File: config.mk
export PLATFORM = ihp-sg13g2
export DESIGN_NAME = risc_v_mike_fetch_unit
export DESIGN_NICKNAME = d
export VERILOG_FILES = /design/src/rtl/risc_v_mike_fetch_unit.sv
export SDC_FILE = /design/constraint.sdc
export NUM_CORES = 1
export LEC_CHECK = 0
export ABC_AREA = 1
export ABC_CLOCK_PERIOD_IN_PS = 5000
export BUFFER_PORTS_ARGS = -buffer_cell sg13g2_buf_2
export CORE_MARGIN = 20
export CORE_UTILIZATION = 45
export DETAILED_ROUTE_END_ITERATION = 8
export GPL_ROUTABILITY_DRIVEN = 1
export PLACE_DENSITY = 0.7
export SLEW_MARGIN = 20
export SYNTH_ARGS = -nofsm -noshare
export SYNTH_HDL_FRONTEND = slang
export SYNTH_SLANG_ARGS = --single-unit
File: constraint.sdc
create_clock -name clk -period 5 [get_ports clk]
set_input_delay 0.25 -clock clk [delete_from_list [all_inputs] [get_ports clk]]
set_output_delay 0.25 -clock clk [all_outputs]
set_load 0.02 [all_outputs]
File: src/rtl/risc_v_mike_fetch_unit.sv
`default_nettype none
// ============================================================================
//  Module   : risc_v_mike_fetch_unit (+ risc_v_mike_pkg)
//  Brief    : PC generator and small fetch queue feeding decode; optional
//             misaligned-redirect check under RISC_V_MIKE_FETCH_ALIGN_CHK_EN.
//  Revision : 1.0 - initial release
// ============================================================================

package risc_v_mike_pkg;
  typedef logic [31:0] t_pc_addr;
  localparam t_pc_addr MEM_MAP_TEXT_LOWER_LIMIT = 32'h0040_0000;
endpackage

module risc_v_mike_fetch_unit #(
  parameter logic [31:0] RESET_PC = risc_v_mike_pkg::MEM_MAP_TEXT_LOWER_LIMIT,
  parameter int          FQ_DEPTH = 2
) (
  input  logic                          clk,
  input  logic                          rst,
  input  logic                          fetch_en,
  output risc_v_mike_pkg::t_pc_addr     imem_addr,
  input  logic [31:0]                   imem_rd_data,
  input  logic                          redirect_valid,
  input  logic [31:0]                   redirect_pc,
  output logic                          if_valid,
  input  logic                          if_ready,
  output logic [31:0]                   if_instr,
  output logic [31:0]                   if_pc,
  output logic [$clog2(FQ_DEPTH):0]     fq_count,
  output logic                          fetch_misalign
);

  localparam int                 C_PTR_W = $clog2(FQ_DEPTH);
  localparam int                 C_CNT_W = C_PTR_W + 1;
  localparam logic [C_CNT_W-1:0] C_DEPTH = C_CNT_W'(FQ_DEPTH);

  logic [31:0]        r_pc;
  logic [C_PTR_W-1:0] r_head;
  logic [C_PTR_W-1:0] r_tail;
  logic [C_CNT_W-1:0] r_count;
  logic [31:0]        r_fq_pc    [FQ_DEPTH];
  logic [31:0]        r_fq_instr [FQ_DEPTH];

  logic        w_pop;
  logic        w_push;
  logic [31:0] w_redirect_target;

  assign w_pop  = if_valid & if_ready;
  assign w_push = fetch_en & ~redirect_valid & ((r_count < C_DEPTH) | w_pop);

  always_ff @(posedge clk) begin
    if (!rst) begin
      r_pc    <= RESET_PC;
      r_head  <= '0;
      r_tail  <= '0;
      r_count <= '0;
      for (int i = 0; i < FQ_DEPTH; i++) begin
        r_fq_pc[i]    <= '0;
        r_fq_instr[i] <= '0;
      end
    end else if (redirect_valid) begin
      // Flush wins over any pop decode might be taking this cycle.
      r_pc    <= w_redirect_target;
      r_head  <= '0;
      r_tail  <= '0;
      r_count <= '0;
    end else begin
      if (w_push) begin
        r_fq_pc[r_tail]    <= r_pc;
        r_fq_instr[r_tail] <= imem_rd_data;
        r_tail             <= r_tail + 1'b1;
        r_pc               <= r_pc + 32'd4;
      end
      if (w_pop) begin
        r_head <= r_head + 1'b1;
      end
      case ({w_push, w_pop})
        2'b10:   r_count <= r_count + 1'b1;
        2'b01:   r_count <= r_count - 1'b1;
        default: r_count <= r_count;
      endcase
    end
  end

`ifdef RISC_V_MIKE_FETCH_ALIGN_CHK_EN
  logic r_misalign;

  assign w_redirect_target = redirect_pc;

  always_ff @(posedge clk) begin
    if (!rst) begin
      r_misalign <= 1'b0;
    end else if (redirect_valid && (redirect_pc[1:0] != 2'b00)) begin
      r_misalign <= 1'b1;
    end
  end

  assign fetch_misalign = r_misalign;
`else
  logic w_unused_low_bits;

  // Low target bits are dropped so the PC always stays word-aligned.
  assign w_redirect_target = {redirect_pc[31:2], 2'b00};
  assign w_unused_low_bits = ^redirect_pc[1:0];
  assign fetch_misalign    = 1'b0;
`endif

  assign imem_addr = r_pc;
  assign fq_count  = r_count;
  assign if_valid  = (r_count != '0);
  assign if_instr  = rst ? r_fq_instr[r_head] : 32'h0;
  assign if_pc     = rst ? r_fq_pc[r_head]    : 32'h0;

endmodule

`default_nettype wire

======== Word-level counts from Yosys, hierarchy flattened ========
Memory sizes are Yosys's and may differ from the RTL's. A register that Yosys moved wholly into a read port is not among the register bits.
Cells that the tools add are included.
storage, ports and cells
  register bits ........................... 36
  bits in latches ......................... 0
  bits in writable memories ............... 128
  bits in read-only memories .............. 0
  output and inout port bits .............. 100
  word-level logic and storage cells ...... 47
  memories ................................ 2
memories
  name        depth  bits a word  read ports  clocked after memory_dff  write ports  line  text
  r_fq_instr  2      32           1           1                         2            42    logic [31:0] r_fq_instr [FQ_DEPTH];
  r_fq_pc     2      32           1           1                         2            41    logic [31:0] r_fq_pc [FQ_DEPTH];
operators by class
  add/subtract/negate cells ............... 5
  multiply operators ...................... 0
  div/mod/pow operators ................... 0
  $lt $le $gt $ge ......................... 1
  equality and inequality tests ........... 2
  shift-type cells ........................ 0
  muxes and demuxes ....................... 20
  bitwise operators ....................... 6
  reductions and logical operators ........ 6
operators with widths
  cell                   count
  $mux 32                6
  $reduce_or 32->1       2
  $add 32x3->32 const B  1
  $mux 1                 13
  $reduce_bool 2->1      3
  $pmux 2 s2             1
  $and 1x1->1            3
  $add 1x1->1 const B    2
  $add 2x1->2 const B    1
  $eq 2x1->1 const B     1
  $eq 2x2->1 const B     1
  $lt 2x2->1 const B     1
  $not 1->1              2
  $reduce_or 2->1        1
  $sub 2x1->2 const B    1
  $or 1x1->1             1

======== Longest topological paths before layout ========
Gate-level depths: netlist of the first run.
  depth after elaboration ................. 10
  mapped depth ............................ 14
  gate-level depth less buffers ........... 14

======== Worst setup path before layout of the first run ========
OpenSTA, ideal clock, no wires.
  path kind ............................... reg2reg
  start point ............................. register r_pc[2] (netlist: imem_addr[2])
  end point ............................... register r_pc[31] (netlist: imem_addr[31])
  setup time .............................. 0.124 ns
  arrival ................................. 2.365 ns
  required time ........................... 4.876 ns
  path slack .............................. 2.511 ns
  cell stages (with the launch flop) ...... 15
  buffers on the path ..................... 0
  clock period less this slack ............ 2.489 ns
  cell sequence ........................... dfrbpq_1 nand3_1 nor3_2 nand4_1 nor3_2 nand4_1 nor3_2 nand4_1 nor3_2 nand4_1 nor3_2 nand3_1 nand2b_1 nand3_1 a21oi_2
between the ends
  cells in the longest elaborated chain, start to end .. 3
RTL lines
  what                    line  text
  start, declared         37    logic [31:0] r_pc;
  start signal, assigned  63    r_pc <= w_redirect_target;
  start signal, assigned  72    r_pc <= r_pc + 32'd4;
  $add 32x3->32           72
  $mux 32                 68    if (w_push) begin
  $mux 32                 61    end else if (redirect_valid) begin
No other way between the ends. The select of a mux whose other input is x is not followed.
A chain may end at the register's enable or synchronous reset.

======== Worst setup path after layout of the first run ========
  start point ............................. register r_pc[4] (netlist: imem_addr[4])
  end point ............................... register r_pc[31] (netlist: imem_addr[31])
The elaborated chain is that of the path after synthesis.

==> results of run 1 <==
area by class of cell:
| type | count | area share (%) |
|---|---|---|
| sequential | 159 | 42.8 |
| tie | 164 | 6.55 |
| timing repair buffer | 244 | 11.3 |
| clock inverter | 1 | 0.0299 |
| inverter | 156 | 4.67 |
| clock buffer | 49 | 8.27 |
| multi-input combinational | 546 | 26.3 |
power by group:
group / switching [mW] / internal [mW]
Sequential: 0.0218 / 1.77
Combinational: 0.113 / 0.0567
Clock: 0.417 / 0.949
flip-flops by register name (all words and copies together) (netlist names), named ones only:
name        count
r_fq_instr     64
imem_addr      30
r_fq_pc        60
fq_count        2
r_head          1
r_tail          1
per-stage QoR:
step	cells	utilization [%]	hold slack [ns]	cell area [µm²]
global placement	1269	54.4	0.289	16700
CTS	1319	59.4	0.0274	18200
global route	1319	59.4	0.00221	18200
finish	1319	59.4	0.0502	18200
detailed placement	1269	54.4	0.291	16700
floorplan	1096	-	0.278	15200
metal layers:
layer	part of all wire, %	wire (µm)	GRT usage, %	vias to the layer above
Metal1	-	-	-	3773
Metal2	53	15900	20.9	3111
Metal3	45	13600	13.8	108
Metal4	1.6	478	0.112	4
Metal5	0.087	26	0	-
synth_stat cells, drive strengths merged:
library cell  number  area (µm²)
nand2b            17         160
buf               71         595
dfrbpq           159        7790
nor3               7        99.8
nand2            149        1080
nand4              5        54.4
tielo              1        7.26
a21oi             96         876
xnor2              1        14.5
xor2               1        14.5
nand3             35         318
inv              156         849
tiehi              1        7.26
o21ai            191        1730
a221oi             2        29.0
a22oi             27         293
nor2              15         109
layout by cell type, fill, tap and decap left out, types with 2 or more instances in the layout:
| cell type | n |
|---|---|
| a21oi_1 | 95 |
| a221oi_1 | 2 |
| a22oi_1 | 27 |
| buf_1 | 83 |
| buf_16 | 16 |
| buf_2 | 161 |
| buf_8 | 33 |
| dfrbpq_1 | 159 |
| inv_1 | 157 |
| nand2_1 | 149 |
| nand2b_1 | 16 |
| nand3_1 | 35 |
| nand4_1 | 5 |
| nor2_1 | 15 |
| nor3_1 | 2 |
| nor3_2 | 5 |
| o21ai_1 | 191 |
| tiehi | 159 |
| tielo | 5 |
path summary, 6_finish.rpt:
path / start / endpoint / slack, ns
hold reg to reg: r_fq_pc[0][25] / r_fq_pc[0][25] / 0.30
hold / removal: imem_rd_data[3] / r_fq_instr[1][3] / 0.05
setup reg to reg: imem_addr[4] / imem_addr[31] / 1.87
setup / recovery: imem_addr[4] / imem_addr[31] / 1.87
worst register-to-register path: stages (launching register included):
cell and delay, ns:
dfrbpq_1 0.25, nand3_1 0.24, nor3_2 0.22, nand4_1 0.29, nor3_2 0.21, nand4_1 0.29
nor3_2 0.20, nand4_1 0.27, nor3_2 0.19, nand4_1 0.27, nor3_2 0.21, nand3_1 0.15
nand2b_1 0.07, nand3_1 0.09, a21oi_2 0.07
kinds of logic (layout without fill, tap and decap cells):
logic type / Yosys count / count (layout) / share of synthesized area, %
compound gates: 316 / 316 / 20.9
xor+xnor: 2 / 2 / 0.207
buf+inv: 227 / 450 / 10.3
flops: 159 / 159 / 55.5
other cells: 2 / 164 / 0.103
simple gates: 228 / 228 / 13.0
==> results.tsv, run 1 <==
metric	value	unit
period_needed	3.13	ns
grt_max_degree	17	
worstPathArrival	3.38	ns
avgRoutedWirePerCell	22.7	µm
place.gp.congestion	0.552	
postCtsSetupRepairBufs	0	
htreeDepth	5	
multi_input_area	4780	µm²
ys_warn_count	1	
nFillCells	1676	
ir_drop	3.86	mV
io-pin-count	169	
slew_headroom	85.7	%
critPathCaptureType	flip-flop	
die_area	46900	µm²
drv_fanout	1	
synth_cell_types	22	
fin_crit_sh	62.7	%
finalSetupViolations	0	
setup_slack	1.87	ns
hold_path.class	in -> reg	
cts_max_path_buffers	3	
dp_worst_setup_slack	1.92	ns
insertion_delay	0.38	ns
path_delay_family	simple AND/OR/NAND/NOR gates	
die_y	217	µm
start_util	45.8	%
violations	fanout limit	
drt_iter0_drc	310	
drive_above_1_share	16.5	%
clk_pin_slew	0.03	ns
die_w	217	µm
dp_hpwl	23.3	mm
grt_pass1_wl	46.8	mm
seqCellArea	7790	µm²
yosysSeqAreaShare	55.5	%
grt_setup_unrepaired	no	
fp.coreArea	30600	µm²
fin_total_pwr	3.33	mW
fmax	0.319	GHz
clock_sinks	159	
grt_pass1_vias	7188	
cp_num_cells	14	
hold_viol	0	
cts_tree	done	
critPathMaxFanout	6	
min_path_cells	3	
max_stage_delay	0.29	ns
drc_errors	0	
routed_wl	30.0	mm
yosys_register_bits	159	
avgViaCountPerCell	5.30	
cpMaxStageDelayCell	nand4_1	
clock_tree.root_cell	buf_8	
firstDrtPassIters	4	
start_kind	flip-flop	
p_per_area	183	nW/µm²
port_buffers	161	
required	5.25	ns
path_class	reg -> reg	
syn_inst	934	
reg2reg_depth	14	
antenna_found_initial	0	
grt_usage	8.51	%
synthesis.area	14000	µm²
cts-resized-gates	0	
cap_viol_max_count	0	
tns	0	ns
cpMostUsedCell	nor3_2	
worst_clock_skew	0.00847	ns
diodes	0	
cts_buffers	49	
critPathBufInv	0	
syn2layout_area_growth	29.6	%
grt_overflow	0	
rows	46	
cp_cell_sequence	nand3_1, nor3_2, nand4_1, nor3_2, nand4_1, nor3_2, nand4_1, nor3_2, nand4_1, nor3_2, nand3_1, nand2b_1, nand3_1, a21oi_2	
nNetsFinal	1389	
ant_nets	0	
status	complete, but fails checks	
vias	6996	
n_tap_cell	0	
drv_slew	0	
holdBufCountCts	0	
synth_area_per_cell	15.0	µm²
p_leak	874	nW
tightest_slew	0.357	ns
Note: power is estimated with default switching activity, not from simulation.
==> run 2: changes to the inputs <==
--- a/config.mk
+++ b/config.mk
@@ -6,7 +6,7 @@
 export NUM_CORES = 1
 export LEC_CHECK = 0
 export ABC_AREA = 1
-export ABC_CLOCK_PERIOD_IN_PS = 5000
+export ABC_CLOCK_PERIOD_IN_PS = 2890
 export BUFFER_PORTS_ARGS = -buffer_cell sg13g2_buf_2
 export CORE_MARGIN = 20
 export CORE_UTILIZATION = 45
==> constraint.sdc (replaced) <==
create_clock -name clk -period 2.89 [get_ports clk]
set_input_delay 0.1445 -clock clk [delete_from_list [all_inputs] [get_ports clk]]
set_output_delay 0.1445 -clock clk [all_outputs]
set_load 0.02 [all_outputs]
==> run 2 against run 1 <==
The flow still finishes with violations (fanout limit). Sequential power up 73%. Critical path depth is 3 higher. Count of clock-buffer cells in the layout unchanged. Setup slack worse by 1.6 ns. Cell count grew 3.9%. Via count grew 2.6%. Hold slack worse by 0.028 ns. Combinational power up 96%. Flip-flop and latch count stayed put.
==> results.tsv, run 2 (same netlist as run 1, synthesis figures left out) <==
metric	value	unit
drc_errors	0	
worst_clock_skew	0.00603	ns
grt_usage	8.86	%
reg2reg_slack	0.25	ns
vias	7179	
grt_overflow	0	
n_tap_cell	0	
ant_nets	0	
dp_hpwl	23.5	mm
rows	46	
fin_area	19000	µm²
cts_max_path_buffers	3	
cap_viol_max_count	0	
cts-resized-gates	0	
diodes	0	
path_delay_family	simple AND/OR/NAND/NOR gates	
cpMaxStageDelayCell	dfrbpq_1	
start_kind	flip-flop	
firstDrtPassIters	5	
p_sw	0.961	mW
start_util	45.8	%
grt_pass1_wl	48.9	mm
final_cells	1371	
holdWs	0.0223	ns
clockPowerShare	40.8	%
max_flop_register	r_fq_instr	
violations	fanout limit	
place.gp.congestion	0.560	
hold_viol	0	
tightest_slew	0.551	ns
cpMostUsedCell	nor3_2	
ir_drop	8.10	mV
layout_commonest_cell	o21ai_1	
drv_slew	0	
crit_path_start	imem_addr[2]	
hold_path.class	in -> reg	
finalSetupViolations	0	
die_w	217	µm
slew_headroom	78.0	%
rr_startpoint	imem_addr[2]	
die_area	46900	µm²
largest_reg_flops	64	
status	complete, but fails checks	
critPathMaxFanout	7	
clock_sinks	159	
p_leak	843	nW
grt_max_degree	17	
cp_cell_sequence	nand3_1, nor3_2, nand4_1, nor3_2, nand4_1, buf_2, nor3_2, nand4_1, buf_2, nor3_2, nand4_1, buf_2, nor3_2, nand3_1, nand2b_1, nand3_1, a21oi_2	
fmax	0.379	GHz
switching_share	16.6	%
final_cell_mix	o21ai_1 (191), buf_2 (170), dfrbpq_1 (159), tiehi (159), inv_1 (157)	
drive_above_1_share	16.6	%
drt_iter0_drc	342	
required	3.13	ns
worstPathArrival	2.88	ns
avgViaCountPerCell	5.24	
critPathCaptureType	flip-flop	
worstHoldStart	redirect_pc[3]	
fin_crit_sh	91.2	%
pwr-share-comb	5.7	%
period_needed	2.64	ns
nNetsFinal	1441	
die_y	217	µm
fin_util	61.9	%
htreeDepth	5	
syn2layout_area_growth	35.2	%
internal_power	4.83	mW
max_stage_delay	0.25	ns
port_buffers	161	
drv_fanout	1	
grt_pass1_vias	7442	
cts_tree	done	
routed_wl	31.3	mm
clk_pin_slew	0.03	ns
dp.cells	1271	
fin_total_pwr	5.79	mW
seqPwrFrac	53.5	%
io-pin-count	169	
path_class	reg -> reg	
antenna_found_initial	0	
critPathBufInv	3	
avgRoutedWirePerCell	22.8	µm
placed_area	16700	µm²
fp.coreArea	30600	µm²
cts_buffers	49	
clock_tree.root_cell	buf_8	
p_per_area	305	nW/µm²
insertion_delay	0.37	ns
run 2: worst register-to-register path, delay by kind of cell, from the launching register on:
family / cells / stage delay, ns
and+or+nand+nor: 13 / 1.85
buffers and inverters: 3 / 0.35
DFF: 1 / 0.25
AOI/OAI and AO/OA: 1 / 0.07
run 2: what timing repair did:
action / CTS / global route
setup endpoints to repair: 0 / 6
hold buffers: 41 / 1
hold endpoints to repair: 73 / 1
setup buffers: 0 / 8
run 2: path summary, 6_finish.rpt:
kind	endpoint	cells past startpoint
min reg2reg	r_fq_instr[0][29]	2
max reg2reg	imem_addr[31]	17
min	imem_addr[3]	3
max	imem_addr[31]	17
run 2: final cells by class:
| type | count | area, µm² |
|---|---|---|
| Tie cell | 164 | 1190 |
| Fill cell | 1619 | 11700 |
| Inverter | 156 | 849 |
| Timing Repair Buffer | 296 | 2850 |
| Multi-Input combinational cell | 546 | 4780 |
| Clock buffer | 49 | 1500 |
| Sequential cell | 159 | 7790 |
| Clock inverter | 1 | 5.44 |
run 2: layer usage:
metal   vias to the layer above  global-route usage (%)  wire length (µm)
Metal5                        -                       0                 0
Metal4                        0                       0               596
Metal3                      113                    14.1             13800
Metal2                     3197                    22.3             16900
Metal1                     3869                       -                 -
run 2: stage by stage:
| stage | worst slack (ns) | TNS [ns] |
|---|---|---|
| 3_3_place_gp | 0.152 | 0 |
| 3_5_place_dp | 0.0643 | 0 |
| 2_1_floorplan | 0.401 | 0 |
| 6_report | 0.253 | 0 |
| 4_1_cts | 0.0541 | 0 |
| 5_1_grt | -0.0188 | -0.0240 |
run 2: power groups by stage:
stage	Sequential, mW	Clock, mW	Combinational [mW]
after floorplan	3.12	0	0.165
final	3.10	2.36	0.333
after detailed placement	3.12	0	0.293
after global placement	3.12	0	0.292
after global routing	3.10	2.49	0.369
after CTS	3.10	2.39	0.329
==> run 3: changes to the inputs <==
--- a/config.mk
+++ b/config.mk
@@ -6,7 +6,7 @@
 export NUM_CORES = 1
 export LEC_CHECK = 0
 export ABC_AREA = 1
-export ABC_CLOCK_PERIOD_IN_PS = 2890
+export ABC_CLOCK_PERIOD_IN_PS = 2900
 export BUFFER_PORTS_ARGS = -buffer_cell sg13g2_buf_2
 export CORE_MARGIN = 20
 export CORE_UTILIZATION = 45
==> constraint.sdc (replaced) <==
create_clock -name clk -period 2.9 [get_ports clk]
set_input_delay 0.145 -clock clk [delete_from_list [all_inputs] [get_ports clk]]
set_output_delay 0.145 -clock clk [all_outputs]
set_load 0.02 [all_outputs]
==> run 3 against run 2 <==
The flow still finishes with violations (fanout limit). Sequential power about the same. Critical endpoint is now imem_addr[30]. Flip-flop and latch count is the same. Count of clock-buffer cells in the layout unchanged.
==> results.tsv, run 3 (same netlist as run 1, synthesis figures left out) <==
metric	value	unit
period_needed	2.72	ns
slew_headroom	79.8	%
nFillCells	1638	
fin_crit_sh	93.9	%
p_per_area	305	nW/µm²
largest_reg_flops	64	
start_kind	flip-flop	
drt_iter0_drc	372	
rows	46	
die_area	46900	µm²
worstPathArrival	2.96	ns
path_class	reg -> reg	
hold_path.class	in -> reg	
p_leak	838	nW
antenna_found_initial	0	
avgRoutedWirePerCell	22.7	µm
final_cell_mix	o21ai_1 (191), buf_2 (169), dfrbpq_1 (159), tiehi (159), inv_1 (157)	
die_w	217	µm
fin_area	18900	µm²
place.gp.congestion	0.561	
cts_buffers	49	
cts_max_path_buffers	3	
diodes	0	
grt_pass1_wl	48.7	mm
worst_clock_skew	0.00591	ns
grt_max_degree	17	
grt_pass1_vias	7468	
wl_metal2	16.5	mm
seqCellArea	7790	µm²
critPathCaptureType	flip-flop	
syn2layout_area_growth	35.0	%
drive_above_1_share	16.5	%
wl_metal4	691	µm
avgViaCountPerCell	5.30	
fp.coreArea	30600	µm²
setup_slack	0.176	ns
vias	7280	
dp_worst_setup_slack	0.0880	ns
status	complete, but fails checks	
cpMostUsedCell	nor3_2	
critPathMaxFanout	6	
placed_area	16700	µm²
cap_viol_max_count	0	
hold_viol	0	
violations	fanout limit	
io-pin-count	169	
drv_fanout	1	
n_tap_cell	0	
cts_tree	done	
clk_pin_slew	0.02	ns
cp_cell_sequence	nand3_1, nor3_2, nand4_1, nor3_2, nand4_1, buf_4, nor3_2, nand4_1, buf_2, nor3_2, nand4_1, nor3_2, nand3_1, nand2b_2, nand3_1, a21oi_1	
htreeDepth	5	
ant_nets	0	
die_y	217	µm
layout_commonest_cell	o21ai_1	
fmax	0.367	GHz
clock_sinks	159	
drc_errors	0	
dp_hpwl	23.6	mm
final_cells	1373	
route.metal3.wl	13.9	mm
max_flop_register	r_fq_instr	
finalSetupViolations	0	
insertion_delay	0.37	ns
drv_slew	0	
routed_wl	31.1	mm
firstDrtPassIters	5	
dp.cells	1273	
start_util	45.8	%
grt_usage	8.80	%
cpMaxStageDelayCell	nand4_1	
multi_input_area	4780	µm²
ir_drop	9.67	mV
fin_util	61.8	%
grt_overflow	0	
port_buffers	161	
required	3.13	ns
nNetsFinal	1443	
tightest_slew	0.508	ns
clock_tree.root_cell	buf_8	
max_stage_delay	0.26	ns
-- run 3: cell count changes in the layout (fill, tap and decap cells not counted), sizes merged --
cell	change
dlygate4sd3	-4
buf	+6
-- run 3: final cells by class --
class	count	share of cell area, %
multi-input combinational	546	25.2
clock inverter	1	0.0287
timing repair buffer	298	14.9
clock buffer	49	7.94
sequential	159	41.1
tie	164	6.28
inverter	156	4.48
-- run 3: timing repair --
| action | CTS | global route |
|---|---|---|
| hold buffers | 37 | 1 |
| setup buffers | 0 | 12 |
| endpoints found under the setup margin | 0 | 6 |
| resized for setup | 0 | 0 |
| endpoints found under the hold margin | 69 | 1 |
-- run 3: path summary, 6_finish.rpt --
kind	cells past startpoint	to	slack (ns)	startpoint
max	16	imem_addr[30]	0.18	imem_addr[4]
min	3	imem_addr[19]	0.02	redirect_pc[19]
max reg2reg	16	imem_addr[30]	0.18	imem_addr[4]
min reg2reg	2	r_fq_instr[0][25]	0.30	r_fq_instr[0][25]
-- run 3: critical path, delay by kind of cell (launching register included) --
family	cells	cell delay, ns
AO/OA/AOI/OAI	1	0.09
buffers and inverters	2	0.24
flip-flops	1	0.24
AND/OR/NAND/NOR	13	2.03
-- run 3: metal layers --
metal,vias to the layer above,track usage (%),share of wire (%)
Metal1,3876,-,-
Metal2,3269,22.1,53
Metal3,135,14.0,45
Metal4,0,0,2.2
Metal5,-,0,0
-- run 3: power breakdown --
group / switching, mW / internal [mW]
Clock: 0.719 / 1.63
Combinational: 0.200 / 0.126
Sequential: 0.0368 / 3.05
-- run 3: through the flow --
step	hold slack (ns)	total power, mW	TNS [ns]
floorplan	0.244	3.28	0
global placement	0.288	3.40	0
detailed placement	0.290	3.40	0
CTS	0.000147	5.79	0
global route	0.000721	5.94	-0.0477
finish	0.0241	5.77	0
